===== config.mk =====
export PLATFORM = ihp-sg13g2
export DESIGN_NAME = obstacle_lanes
export DESIGN_NICKNAME = d
export VERILOG_FILES = /design/src/rtl/lanes_pkg.sv /design/src/rtl/obstacle_lanes_lfsr16.sv /design/src/rtl/obstacle_lanes.sv
export SDC_FILE = /design/constraint.sdc
export NUM_CORES = 1
export LEC_CHECK = 0
export BUFFER_PORTS_ARGS = -buffer_cell sg13g2_buf_2
export CAP_MARGIN = 20
export CELL_PAD_IN_SITES_DETAIL_PLACEMENT = 0
export CELL_PAD_IN_SITES_GLOBAL_PLACEMENT = 1
export CORE_MARGIN = 20
export CORE_UTILIZATION = 50
export CTS_CLUSTER_SIZE = 7
export DETAILED_ROUTE_END_ITERATION = 12
export GPL_ROUTABILITY_DRIVEN = 0
export MAX_ROUTING_LAYER = Metal4
export PLACE_DENSITY_LB_ADDON = 0.1
export SLEW_MARGIN = 20
export SYNTH_ARGS = -nofsm -noshare
export SYNTH_HDL_FRONTEND = slang
export SYNTH_SLANG_ARGS = --single-unit

===== constraint.sdc =====
create_clock -name clk -period 2.77 [get_ports clk]
set_input_delay 0.1385 -clock clk [delete_from_list [all_inputs] [get_ports clk]]
set_output_delay 0.1385 -clock clk [all_outputs]
set_load 0.005 [all_outputs]

===== src/rtl/lanes_pkg.sv =====
// Shared constants, lane entry payload and horizontal-motion helper for obstacle_lanes.
package lanes_pkg;

  localparam int unsigned SCREEN_WIDTH  = 640;
  localparam int unsigned SCREEN_HEIGHT = 480;
  localparam int unsigned LANE_SHIFT    = 6;
  localparam int unsigned LANE_HEIGHT   = 64;
  localparam int unsigned X_W           = 10;
  localparam int unsigned SPEED_W       = 2;
  localparam int unsigned LFSR_W        = 16;

  typedef struct packed {
    logic [X_W-1:0]     x;
    logic               dir;
    logic [SPEED_W-1:0] speed;
  } lane_t;

  // One frame of horizontal motion with wrap-around at the screen edges.
  function automatic lane_t lane_move(lane_t l);
    lane_t        m;
    logic [X_W:0] sum;
    m   = l;
    sum = {1'b0, l.x} + (X_W+1)'(l.speed);
    if (l.speed != '0) begin
      if (l.dir) begin
        m.x = (sum >= (X_W+1)'(SCREEN_WIDTH)) ? X_W'(sum - (X_W+1)'(SCREEN_WIDTH)) : X_W'(sum);
      end else begin
        m.x = (l.x < X_W'(l.speed)) ? X_W'(l.x + X_W'(SCREEN_WIDTH) - X_W'(l.speed))
                                    : X_W'(l.x - X_W'(l.speed));
      end
    end
    return m;
  endfunction

endpackage


===== src/rtl/obstacle_lanes_lfsr16.sv =====
// Free-running 16-bit Fibonacci LFSR, taps 16,14,13,11, loaded with SEED on reset.
module lfsr16 #(
  parameter logic [15:0] SEED = 16'hACE1
) (
  input  logic        clk,
  input  logic        reset,
  output logic [15:0] state
);

  always_ff @(posedge clk) begin
    if (reset) begin
      state <= SEED;
    end else begin
      state <= {state[14:0], state[15] ^ state[13] ^ state[12] ^ state[10]};
    end
  end

endmodule


===== src/rtl/obstacle_lanes.sv =====
// Scrolling car-lane field with per-pixel car render and sticky collision flag.
// Optional collision logic: define OBSTACLE_LANES_COLLISION_EN.
module obstacle_lanes
  import lanes_pkg::*;
#(
  parameter int unsigned NUM_LANES   = (SCREEN_HEIGHT + LANE_HEIGHT - 1) / LANE_HEIGHT + 1,
  parameter int unsigned CAR_WIDTH   = 40,
  parameter int unsigned SCROLL_STEP = 2,
  parameter logic [15:0] LFSR_SEED   = 16'hACE1
) (
  input  logic       clk,
  input  logic       reset,
  input  logic       move_followers,
  input  logic       frame_tick,
  input  logic [9:0] pix_x,
  input  logic [9:0] pix_y,
  input  logic       player_on,
  output logic       car_on,
  output logic       hit,
  output logic [5:0] lane_offset
);

  localparam int unsigned SEL_W = 4;

  logic [LFSR_W-1:0] lfsr;
  lane_t             lanes_q [NUM_LANES];
  lane_t             lanes_d [NUM_LANES];
  lane_t             moved   [NUM_LANES];
  lane_t             spawn;
  lane_t             sel;
  logic [X_W-1:0]    r;
  logic [6:0]        offset_sum;
  logic [5:0]        offset_d;
  logic              rotate;
  logic [10:0]       ly;
  logic [SEL_W-1:0]  lane_sel;
  logic [10:0]       px;
  logic [10:0]       xs;
  logic [10:0]       xe;
  logic              car_hit_c;
  logic              unused_bits;

  lfsr16 #(.SEED(LFSR_SEED)) u_lfsr (
    .clk   (clk),
    .reset (reset),
    .state (lfsr)
  );

  // Motion first, then rotation shifts the moved entries and drops in an unmoved spawn.
  always_comb begin
    offset_sum = 7'(lane_offset) + 7'(SCROLL_STEP);
    rotate     = move_followers && (offset_sum >= 7'(LANE_HEIGHT));
    offset_d   = lane_offset;
    if (rotate) begin
      offset_d = '0;
    end else if (move_followers) begin
      offset_d = offset_sum[5:0];
    end

    r           = lfsr[12:3];
    spawn.speed = lfsr[1:0];
    spawn.dir   = lfsr[2];
    spawn.x     = (r >= X_W'(SCREEN_WIDTH)) ? X_W'(r - X_W'(512)) : r;

    for (int i = 0; i < NUM_LANES; i++) begin
      moved[i]   = frame_tick ? lane_move(lanes_q[i]) : lanes_q[i];
      lanes_d[i] = moved[i];
    end
    if (rotate) begin
      lanes_d[0] = spawn;
      for (int i = 1; i < NUM_LANES; i++) begin
        lanes_d[i] = moved[i-1];
      end
    end
  end

  // Render lookup: map the pixel row to a lane, then test the car span without wrap.
  always_comb begin
    ly       = 11'(pix_y) + 11'(LANE_HEIGHT) - 11'(lane_offset);
    lane_sel = ly[LANE_SHIFT +: SEL_W];
    sel      = '0;
    for (int i = 0; i < NUM_LANES; i++) begin
      if (lane_sel == SEL_W'(i)) begin
        sel = lanes_q[i];
      end
    end
    px        = {1'b0, pix_x};
    xs        = {1'b0, sel.x};
    xe        = xs + 11'(CAR_WIDTH);
    car_hit_c = (sel.speed != '0) && (px >= xs) && (px < xe);
  end

  always_ff @(posedge clk) begin
    if (reset) begin
      lane_offset <= '0;
      car_on      <= 1'b0;
      for (int i = 0; i < NUM_LANES; i++) begin
        lanes_q[i] <= '0;
      end
    end else begin
      lane_offset <= offset_d;
      car_on      <= car_hit_c;
      for (int i = 0; i < NUM_LANES; i++) begin
        lanes_q[i] <= lanes_d[i];
      end
    end
  end

`ifdef OBSTACLE_LANES_COLLISION_EN
  logic player_d;

  // player_on is delayed to line up with the registered car_on.
  always_ff @(posedge clk) begin
    if (reset) begin
      player_d <= 1'b0;
      hit      <= 1'b0;
    end else begin
      player_d <= player_on;
      if (car_on && player_d) begin
        hit <= 1'b1;
      end
    end
  end

  assign unused_bits = ^{lfsr[15:13], ly[10], ly[LANE_SHIFT-1:0]};
`else
  assign hit         = 1'b0;
  assign unused_bits = ^{player_on, lfsr[15:13], ly[10], ly[LANE_SHIFT-1:0]};
`endif

endmodule

After elaboration in Yosys (flattened, before gate mapping)
Memory sizes are Yosys's and may differ from the RTL's.
Cells that the tools add are included.
{"block": "word_totals", "mem_bits_rw": 117, "mem_count": 1, "output_inout_bits": 8, "ff_bits": 23, "inputBits": 25}
{"block": "op_classes", "add_sub_neg": 50, "eq_ne": 8, "reduce_logical": 15, "bitwise_logic": 12, "order_cmp": 22, "mux": 68}
{"name": "lanes_q", "depth": 9, "word_bits": 13, "rd": 9, "rd_ports_with_merged_regs": 0, "wr": 9, "line": "obstacle_lanes.sv:26", "rtl": "lane_t lanes_q [NUM_LANES];"}
{"op": "10-bit two-way mux", "n": 37}
{"op": "13-bit two-way mux", "n": 27}
{"op": "10-bit by 2-bit subtractor with 10-bit output", "n": 18}
{"op": "117-bit two-way mux", "n": 1}
{"op": "10-bit subtractor, second input constant", "n": 10}
{"op": "10-bit by 2-bit adder with 11-bit output", "n": 9}
{"op": "11-bit by 10-bit greater-or-equal comparator with 1-bit output, second input constant", "n": 9}
{"op": "10-bit adder, second input constant", "n": 9}
{"op": "10-bit by 2-bit < comparator with 1-bit output", "n": 9}
{"op": "2-bit nonzero test", "n": 10}
{"op": "4-bit by 3-bit equality test with 1-bit output, second input constant", "n": 4}
{"op": "10-bit by 6-bit adder with 11-bit output, second input constant", "n": 1}
{"op": "10-bit by 11-bit < comparator with 1-bit output", "n": 1}
{"op": "10-bit by 7-bit adder with 10-bit output, second input constant", "n": 1}
{"op": "10-bit greater-or-equal comparator", "n": 1}
{"op": "10-bit greater-or-equal comparator, second input constant", "n": 1}
{"op": "10-bit by 6-bit subtractor with 10-bit output", "n": 1}
{"op": "1-bit bitwise OR", "n": 9}
{"op": "4-bit by 2-bit equality test with 1-bit output, second input constant", "n": 2}
{"op": "6-bit by 2-bit adder with 7-bit output, second input constant", "n": 1}
{"op": "7-bit greater-or-equal comparator, second input constant", "n": 1}
{"op": "4-bit by 1-bit equality test with 1-bit output, second input constant", "n": 1}
{"op": "4-bit equality test, second input constant", "n": 1}
{"op": "4-bit logical NOT", "n": 1}
{"op": "other kinds (4)", "n": 10}

Longest topological paths before layout
Gate-level depths: netlist of the first run.
{"block": "depth", "ltp_word": 15, "depth_mapped": 17, "ltp_nobuf": 13}

Hierarchy
A second synthesis of the first run with hierarchy kept.
{"block": "unflattened", "cells_unflattened": 1768, "hier_area_um2": 22570.9}
{"module": "obstacle_lanes", "seq_area_each_um2": 6025.6, "area_per_inst_um2": 21576.7, "n_inst": 1, "cells_each": 1731}
{"module": "lfsr16", "seq_area_each_um2": 783.8, "area_per_inst_um2": 994.3, "n_inst": 1, "cells_each": 37}

Worst setup path after synthesis of the first run
Ideal clock, no wire load.
{"block": "synth_timing", "path_type": "reg2reg", "from": "reg lane_offset[4]", "to": "reg car_on", "path_stages_with_launch": 16, "t_arrival_ps": 1941, "n_path_buf": 3, "setup_time_ps": 128, "required_time_ps": 2642, "slack_ps": 701, "path_cell_list": "dfrbpq_1 buf_16 a221oi_1 a221oi_1 buf_8 nor2_2 mux2_1 buf_8 a21o_1 a221oi_1 a22oi_1 a221oi_1 o21ai_1 a21oi_2 o21ai_1 a22oi_1"}
{"block": "synth_between", "elab_chain_cells": 14}
{"element": "from (decl)", "line": "obstacle_lanes.sv:20", "rtl": "output logic [5:0] lane_offset"}
{"element": "from (signal assigned)", "line": "obstacle_lanes.sv:101", "rtl": "lane_offset <= offset_d;"}
{"element": "10-bit by 6-bit subtractor with 10-bit output *", "line": "obstacle_lanes.sv:79", "rtl": "ly = 11'(pix_y) + 11'(LANE_HEIGHT) - 11'(lane_offset);"}
{"element": "4-bit logical NOT", "line": "obstacle_lanes.sv:83", "rtl": "if (lane_sel == SEL_W'(i)) begin"}
{"element": "13-bit two-way mux (8 in series)", "line": "obstacle_lanes.sv:83"}
{"element": "13-bit two-way mux *", "line": "obstacle_lanes.sv:83"}
{"element": "10-bit by 6-bit adder with 11-bit output (tied with other cells)", "line": "obstacle_lanes.sv:89", "rtl": "xe = xs + 11'(CAR_WIDTH);"}
{"element": "10-bit by 11-bit < comparator with 1-bit output / 1-bit logical AND (equally long branches)", "line": "obstacle_lanes.sv:90", "rtl": "car_hit_c = (sel.speed != '0) && (px >= xs) && (px < xe);"}
{"element": "1-bit logical AND *", "line": "obstacle_lanes.sv:90"}
{"element": "to (signal assigned)", "line": "obstacle_lanes.sv:102", "rtl": "car_on <= car_hit_c;"}
{"element": "to (decl)", "line": "obstacle_lanes.sv:18", "rtl": "output logic car_on,"}
Mark *: on every way between the ends. The rest lies on a longest branch, timed or not.
A chain may end at the register's enable or synchronous reset.

Final worst setup path of the first run
{"block": "layout_timing", "from": "reg lane_offset[1]", "to": "reg car_on"}
Same word-level chain as after synthesis.

==> results.toml, run 1 <==
[placed_design]
portBuffers = 28
dp_hpwl_um = 41600
place_inst = 1959
pre_cts_ws_ns = 0.204
dpl_cell_area_um2 = 23800

[critical_path]
critPathLaunchType = "register"
critPathMaxStageDelay_ns = 0.23
path_max_fanout = 8
cp-end-kind = "register"
path_class = "register to register"
arrival_ns = 2.79
path_cells = "nor2b_1 > o21ai_1 > a221oi_1 > buf_8 > buf_2 > buf_1 > or4_1 > nand4_1 > nor4_2 > o21ai_1 > buf_1 > a21oi_2 > xor2_1 > nor2_1 > a21oi_1 > nand3_1 > a22oi_1"
cpMaxStageDelayCell = "dfrbpq_1"
path_buf_inv = 4
crit_family = "simple AND/OR/NAND/NOR gates"
required_ns = 3.01

[power]
irDropWorstVdd_v = 0.0107
power.leakage_nw = 1360
total_power_mw = 5.52
power_density_nw_per_um2 = 217

[logic_synthesis]
synth-seq-cells = 139
synth_flop_cell = "dfrbpq_1"
avgSynthCellArea_um2 = 12.5
yosysUniqueCellTypes = 39
syn_inst = 1886
seq_area_frac_synth_pct = 29.0
syn-cell-area_um2 = 23500
ys_warn_count = 2

[timing]
hold_violations = 0
finalWorstSetupSlack_ns = 0.223
finClkSkew_ns = 0.00841
max_freq_ghz = 0.393
layout_min_cycle_time_ns = 2.55
holdWs_ns = 0.0412
max_slew_margin_pct = 81.8
worstMarginPinSlew_ns = 0.456
fin_crit_sh_pct = 92.0
slew_viol_final = 0
drv_fanout = 1
finalSetupViolations = 0
rsz0062_at_grt = "no"
setup_tns_ns = 0

[clock_tree]
cts_sinks = 139
htreeDepth = 5
clk_pin_slew_ns = 0.03
clockBufferDepth = 3
cts_tree = "done"
clk_latency_ns = 0.37
clockRootBuffer = "buf_8"
numCtsBuffers = 49

[global_routing]
antenna_found_initial = 0
grt_pass1_vias = 12300
grt_pass1_wl_um = 81400
track_usage_pct = 14.5
gr-total-overflow = 0
grt_max_degree = 17

[drt]
drc_errors = 0
vias = 12600
viasPerCell = 6.22
antenna_left = 0
firstDrtPassIters = 4
initialDrtViolationCount = 747
wl_per_cell_um = 25.8
wl_um = 52300

[floorplan]
dieArea_um2 = 65900
tap_cells = 0
die_w_um = 257
initial_utilization_pct = 51.3
num_rows = 56
die_y_um = 257
io_pins = 33
coreArea_um2 = 45800

[layout]
fin_nets = 2040
diodes = 0
final_layout_size_suffix_gt1_share_pct = 5.14
fin_cells = 2024
final_core_util_pct = 55.5
stdcell_area_um2 = 25400
n_fill_cell = 2731
area_growth_pct = 8.22

[outcome]
outcome = "complete, but fails checks"
violations = "max-fanout violations"

[hold_path]
hold_path_class = "primary input to register"

[flow_run]
maxCapViolations = 0
-- sequential cells by signal, indices dropped and copies added, names as in the netlist --
signal	cells
lane_offset	5
u_lfsr.state	16
car_on	1
lanes_q	117
-- what timing repair did --
item,4_1_cts,5_1_grt
endpoints found under the hold margin,5,0
setup endpoints to repair,0,1
hold buffers,3,0
setup buffers,0,2
gates resized for setup,0,1
-- per-layer routing --
layer   share of wire (%)  wire length (um)  track usage [%]  vias to the layer above
Metal1                  -                 -                -                     6558
Metal2                 52             27500             26.4                     5703
Metal3                 43             22600             16.3                      325
Metal5                  0                 0                -                        -
Metal4                4.3              2270            0.265                        0
-- power breakdown --
part           internal (mW)  switching, mW
registers               2.74         0.0153
clock network           1.72          0.823
logic                 0.0712          0.142
-- worst register-to-register path: stages, from the launching register on --
cell      delay (ns)
dfrbpq_1        0.23
nor2b_1         0.12
o21ai_1         0.07
a221oi_1        0.21
buf_8           0.14
buf_2           0.12
buf_1           0.15
or4_1           0.13
nand4_1         0.19
nor4_2          0.23
o21ai_1         0.07
buf_1           0.15
a21oi_2         0.16
xor2_1          0.15
nor2_1          0.05
a21oi_1         0.07
nand3_1         0.09
a22oi_1         0.08
-- cells in the mapped netlist (all sizes together), types with 25 or more instances --
| cell | number | area (um^2) |
|---|---|---|
| nor2b | 41 | 372 |
| dfrbpq | 139 | 6810 |
| nand3b | 25 | 318 |
| xnor2 | 69 | 1000 |
| a21oi | 161 | 1470 |
| inv | 77 | 421 |
| nor2 | 202 | 1470 |
| o21ai | 151 | 1370 |
| nor4 | 26 | 305 |
| and3 | 40 | 508 |
| nand4 | 29 | 316 |
| buf | 272 | 2300 |
| nand2b | 38 | 345 |
| mux2 | 47 | 853 |
| a22oi | 44 | 477 |
| xor2 | 30 | 435 |
| a221oi | 26 | 377 |
| and2 | 45 | 408 |
| nand2 | 201 | 1470 |
| nand3 | 44 | 399 |
| nor3 | 89 | 836 |
-- path summary, 6_finish.rpt --
kind,end,start,slack [ns],cells after the start
setup reg to reg,car_on,lane_offset[1],0.22,17
setup / recovery,car_on,lane_offset[1],0.22,17
hold / removal,car_on,pix_x[8],0.04,3
hold reg to reg,u_lfsr.state[8],u_lfsr.state[7],0.28,1
-- cell type report --
cell class	instances	area [um^2]	share of cell area, %
Inverter	77	421	1.66
Sequential cell	139	6810	26.8
Clock inverter	11	59.9	0.235
Multi-Input combinational cell	1396	14000	54.9
Timing Repair Buffer	211	1650	6.48
Tie cell	141	1020	4.02
Clock buffer	49	1500	5.91
-- cell families (layout without fill, tap and decap cells) --
kind of cell | after synthesis | after routing | share of synthesized area [%]
other cells | 2 | 141 | 0.0618
buf+inv | 349 | 348 | 11.6
mux | 53 | 53 | 4.60
flops | 139 | 139 | 29.0
simple gates | 846 | 846 | 32.1
compound gates | 398 | 398 | 16.6
xor+xnor | 99 | 99 | 6.11
-- cells in the final DEF, fill, tap and decap left out, types with 23 or more instances in the layout --
cell type    n
and3_1      40
nor3_1      85
nand2_1    199
o21ai_1    151
a21oi_1    159
xnor2_1     69
mux2_1      47
and2_1      45
dfrbpq_1   139
nor2b_1     41
buf_8       34
nand3b_1    25
a221oi_1    26
nor2_1     201
tiehi      139
buf_1      166
nand4_1     29
inv_1       87
nor4_1      23
nand3_1     44
xor2_1      30
buf_2       41
a22oi_1     44
nand2b_1    38
or2_1       23
Note: power is estimated with default switching activity, not from simulation.
==> inputs of run 2 (changes only) <==
Settings changed: ABC_AREA from default to 1, CORE_UTILIZATION 50 to 49.
==> run 2 against run 1 <==
Against the previous run:
- the flow still finishes with violations (max-fanout violations)
- count of clock-buffer cells in the layout unchanged
- die area down 0.87%
- sequential share of layout area up 0.67 points
- critical endpoint unchanged
- largest power group unchanged
- clock skew up 0.0018 ns
- critical path depth up 8
- hold slack better by 0.027 ns
- critical path type unchanged
- worst setup slack better by 0.061 ns
==> results.toml, run 2 <==
[outcome]
outcome = "complete, but fails checks"
violations = "max-fanout violations"

[power]
internal_power_mw = 4.84
power.net_switching_mw = 1.43
clkPwrFrac_pct = 40.1
power.leakage_nw = 1380
pwr-share-seq_pct = 46.4
pwr-share-comb_pct = 13.5
irDropWorstVdd_v = 0.00549
switching_share_pct = 22.8
power_density_nw_per_um2 = 253

[global_routing]
grt_pass1_wl_um = 82800
grt_pass1_vias = 12400
antenna_found_initial = 0
gr-total-overflow = 0
track_usage_pct = 15.1
grt_max_degree = 17

[timing]
finalWorstSetupSlack_ns = 0.284
setup_tns_ns = 0
layout_min_cycle_time_ns = 2.49
drv_fanout = 1
rsz0062_at_grt = "no"
fin_crit_sh_pct = 89.7
hold_violations = 0
finalSetupViolations = 0
holdWs_ns = 0.0682
finClkSkew_ns = 0.0102
worstMarginPinSlew_ns = 0.546
max_freq_ghz = 0.402
slew_viol_final = 0
max_slew_margin_pct = 78.2

[logic_synthesis]
synth.top_cell.area_share_pct = 29.9
seq_area_frac_synth_pct = 29.9
synth_area_leader_cell = "dfrbpq_1"
avgSynthCellArea_um2 = 11.2
synth-seq-cells = 139
yosysUniqueCellTypes = 31
syn_inst = 2028
synth_area_leaders = "dfrbpq_1, o21ai_1, nand2_1"
ys_warn_count = 2
syn-cell-area_um2 = 22800
synth_commonest_cells = "nand2_1, o21ai_1, inv_1, nor2_1, a21oi_1"
yosysMostFrequentCell = "nand2_1"
synth_flop_cell = "dfrbpq_1"

[critical_path]
path_buf_inv = 2
cpMaxStageDelayCell = "nand3_1"
path_max_fanout = 6
crit_family = "simple AND/OR/NAND/NOR gates"
critPathLaunchType = "register"
path_class = "register to register"
cp-end-kind = "register"
critPathMaxStageDelay_ns = 0.33
arrival_ns = 2.74
ff2ff_setup_slack_ns = 0.28
required_ns = 3.02
crit_top_cell = "nand2_2"

[drt]
vias = 13100
antenna_left = 0
drc_errors = 0
firstDrtPassIters = 5
wl_um = 54400
initialDrtViolationCount = 824
wl_per_cell_um = 25.0
viasPerCell = 6.03

[placed_design]
dp_hpwl_um = 44100
pre_cts_ws_ns = 0.169
portBuffers = 28

[hold_path]
hold_path_class = "primary input to register"

[layout]
largest_reg_flops = 117
final_common_cell = "nand2_1"
fin_nets = 2189
area_growth_pct = 8.83
diodes = 0
final_layout_size_suffix_gt1_share_pct = 6.72
top_regs = "lanes_q x117, u_lfsr.state x16, lane_offset x5"
regMostFlops = "lanes_q"
final_cell_mix = "nand2_1, o21ai_1, inv_1, nor2_1, a21oi_1"

[clock_tree]
clockRootBuffer = "buf_8"
htreeDepth = 5
numCtsBuffers = 49
cts_tree = "done"
clockBufferDepth = 3
clk_latency_ns = 0.37
cts_sinks = 139
clk_pin_slew_ns = 0.03

[floorplan]
num_rows = 56
io_pins = 33
die_y_um = 256
coreArea_um2 = 45600
initial_utilization_pct = 50.0
dieArea_um2 = 65400
die_w_um = 256
tap_cells = 0

[flow_run]
maxCapViolations = 0
## run 2: layer usage
| layer | wire (um) | GRT usage, % | share of wire (%) |
|---|---|---|---|
| Metal3 | 22600 | 16.4 | 42 |
| Metal2 | 29000 | 28.3 | 53 |
| Metal4 | 2790 | 0.300 | 5.1 |
| Metal5 | 0 | - | 0 |
## run 2: cell families (layout without fill, tap and decap cells)
kind of cell | count (synthesis) | after routing | share of synthesized area (%)
AND/OR/NAND/NOR | 891 | 891 | 31.9
XOR/XNOR | 82 | 82 | 5.22
buffers and inverters | 421 | 427 | 12.6
AO/OA/AOI/OAI | 493 | 493 | 20.3
other | 2 | 141 | 0.0637
flip-flops | 139 | 139 | 29.9
## run 2: final cells by class
| class | count | area, um^2 |
|---|---|---|
| repair buffers | 115 | 914 |
| tie cells | 141 | 1020 |
| flip-flops and latches | 139 | 6810 |
| fillers | 2777 | 20800 |
| inverters | 252 | 1400 |
| clock buffers | 49 | 1500 |
| clock inverters | 11 | 59.9 |
| multi-input cells | 1466 | 13100 |
## run 2: timing repair
item                       in CTS  in global routing
hold buffers                    2                  0
setup buffers                   0                  5
setup endpoints to repair       0                  1
hold endpoints to repair        5                  0
gates resized for setup         0                  1
## run 2: tightest hold or removal path, cell delays in order
cell     delay (ns)
buf_2          0.07
a21oi_2        0.06
nand2_2        0.04
nand2_2        0.04
nand2_2        0.03
nor2_2         0.02
## run 2: per-stage QoR
stage               power (mW)  util (%)  cell area (um^2)  cells
detailed placement        3.76      50.8             23200   2106
finish                    6.28      54.4             24800   2173
CTS                       6.28      54.3             24800   2168
global route              6.51      54.4             24800   2173
floorplan                 3.58         -             23800   2167
global placement          3.75      50.8             23200   2106
## run 2: worst paths after layout
path | cells past startpoint | from | endpoint
worst min-delay path | 6 | pix_x[8] | car_on
worst min register to register | 1 | u_lfsr.state[14] | u_lfsr.state[15]
worst max-delay path | 25 | lane_offset[3] | car_on
worst max register to register | 25 | lane_offset[3] | car_on
## run 2: power by group through the flow
stage / clock network [mW] / registers [mW] / logic, mW
4_1_cts: 2.53 / 2.91 / 0.834
5_1_grt: 2.63 / 2.92 / 0.953
3_3_place_gp: 0 / 2.93 / 0.815
2_1_floorplan: 0 / 2.85 / 0.731
3_5_place_dp: 0 / 2.93 / 0.828
6_report: 2.52 / 2.91 / 0.850
==> inputs of run 3 (changes only) <==
Settings changed: HOLD_SLACK_MARGIN from default to 0.1.
==> run 3 against run 2 <==
Against the previous run:
- the flow still finishes with violations (max-fanout violations)
- clock skew is 0.0015 ns lower
- maximum frequency is 0.80% higher
- first-iteration DRC count is 6.4% higher
- clock power hardly changed
- sequential share of layout area is 0.054 points lower
- power hardly changed
- global-route usage hardly changed
==> results.toml, run 3 (synthesis gave the netlist of run 2 again) <==
[outcome]
outcome = "complete, but fails checks"
violations = "max-fanout violations"

[critical_path]
arrival_ns = 2.72
critPathLaunchType = "register"
required_ns = 3.02
critical_path.startpoint = "lane_offset[3]"
path_max_fanout = 6
critPathMaxStageDelay_ns = 0.32
cpMaxStageDelayCell = "nand3_1"
crit_top_cell = "nand2_2"
path_class = "register to register"
cp-end-kind = "register"
r2r_start = "lane_offset[3]"

[drt]
viasPerCell = 6.02
firstDrtPassIters = 5
antenna_left = 0
wl_um = 54500
wl_metal3_um = 22600
wl_per_cell_um = 25.0
vias = 13100
drc_errors = 0
initialDrtViolationCount = 877
wl_metal2_um = 29400
wl_metal4_um = 2510

[floorplan]
initial_utilization_pct = 50.0
dieArea_um2 = 65400
die_w_um = 256
tap_cells = 0
coreArea_um2 = 45600
die_y_um = 256
num_rows = 56
io_pins = 33

[timing]
rsz0062_at_grt = "no"
finClkSkew_ns = 0.00877
layout_min_cycle_time_ns = 2.47
max_freq_ghz = 0.405
drv_fanout = 1
fin_crit_sh_pct = 89.0
setup_tns_ns = 0
slew_viol_final = 0
finalSetupViolations = 0
hold_violations = 0
max_slew_margin_pct = 79.4
worstMarginPinSlew_ns = 0.516

[clock_tree]
htreeDepth = 5
cts_sinks = 139
clockBufferDepth = 3
clk_latency_ns = 0.37
numCtsBuffers = 49
clockRootBuffer = "buf_8"
cts_tree = "done"
clk_pin_slew_ns = 0.03

[layout]
diodes = 0
multi_input_area_um2 = 13100
top_regs = "lanes_q x117, u_lfsr.state x16, lane_offset x5"
n_fill_cell = 2774
final_cell_mix = "nand2_1, o21ai_1, inv_1, nor2_1, a21oi_1"
final_core_util_pct = 54.5
fin_nets = 2192
regMostFlops = "lanes_q"
area_growth_pct = 9.05
regArea_um2 = 6810
largest_reg_flops = 117
final_common_cell = "nand2_1"
final_layout_size_suffix_gt1_share_pct = 6.71

[global_routing]
antenna_found_initial = 0
grt_pass1_wl_um = 82900
track_usage_pct = 15.1
grt_pass1_vias = 12400
grt_max_degree = 17
gr-total-overflow = 0

[hold_path]
hold_start = "pix_x[6]"
hold_path_class = "primary input to register"

[placed_design]
dp_hpwl_um = 44100
portBuffers = 28

[power]
power_density_nw_per_um2 = 252
power.leakage_nw = 1380
irDropWorstVdd_v = 0.00548

[flow_run]
maxCapViolations = 0
run 3: changes by cell type in the layout (fill, tap and decap cells not counted), sizes merged:
| cell | previous run | this run |
|---|---|---|
| dlygate4sd3 | 2 | 5 |
run 3: final timing paths:
kind | to | slack [ns] | cells after the start
worst max-delay path | car_on | 0.30 | 25
worst min-delay path | car_on | 0.14 | 5
worst max register to register | car_on | 0.30 | 25
worst min register to register | u_lfsr.state[15] | 0.27 | 1
run 3: power breakdown:
part | switching, mW | total (mW) | internal (mW)
clock network | 0.789 | 2.51 | 1.72
registers | 0.0952 | 2.91 | 2.81
logic | 0.544 | 0.853 | 0.309
run 3: critical path: cells and delay by family, from the launching register on:
kind / cells / cell delay (ns)
simple gates: 21 / 1.50
xor+xnor: 1 / 0.24
flops: 1 / 0.21
compound gates: 1 / 0.21
buf+inv: 2 / 0.16
run 3: metrics by stage:
stage / cells / total power [mW] / instance area, um^2 / setup slack, ns / hold slack, ns
final: 2176 / 6.28 / 24900 / 0.304 / 0.136
after global placement: 2106 / 3.75 / 23200 / 0.303 / 0.256
after floorplan: 2167 / 3.58 / 23800 / 0.800 / 0.253
after detailed placement: 2106 / 3.76 / 23200 / 0.169 / 0.264
after global routing: 2176 / 6.51 / 24900 / 0.0360 / 0.139
after CTS: 2171 / 6.28 / 24800 / 0.153 / 0.120
run 3: layer usage:
metal | global-route usage, % | up-vias | part of all wire (%)
Metal4 | 0.300 | 0 | 4.6
Metal2 | 28.3 | 5972 | 54
Metal1 | - | 6752 | -
Metal3 | 16.4 | 382 | 41
Metal5 | - | - | 0
run 3: repair_timing:
| action | in CTS | in global routing |
|---|---|---|
| hold buffers | 5 | 0 |
| resized for setup | 0 | 1 |
| setup endpoints to repair | 0 | 1 |
| setup buffers | 0 | 5 |
| endpoints found under the hold margin | 8 | 0 |
run 3: area by class of cell:
class / instances / share of cell area, %
clock inverter: 11 / 0.241
sequential: 139 / 27.4
timing repair buffer: 118 / 3.88
multi-input combinational: 1466 / 52.7
inverter: 252 / 5.61
clock buffer: 49 / 6.05
tie: 141 / 4.12
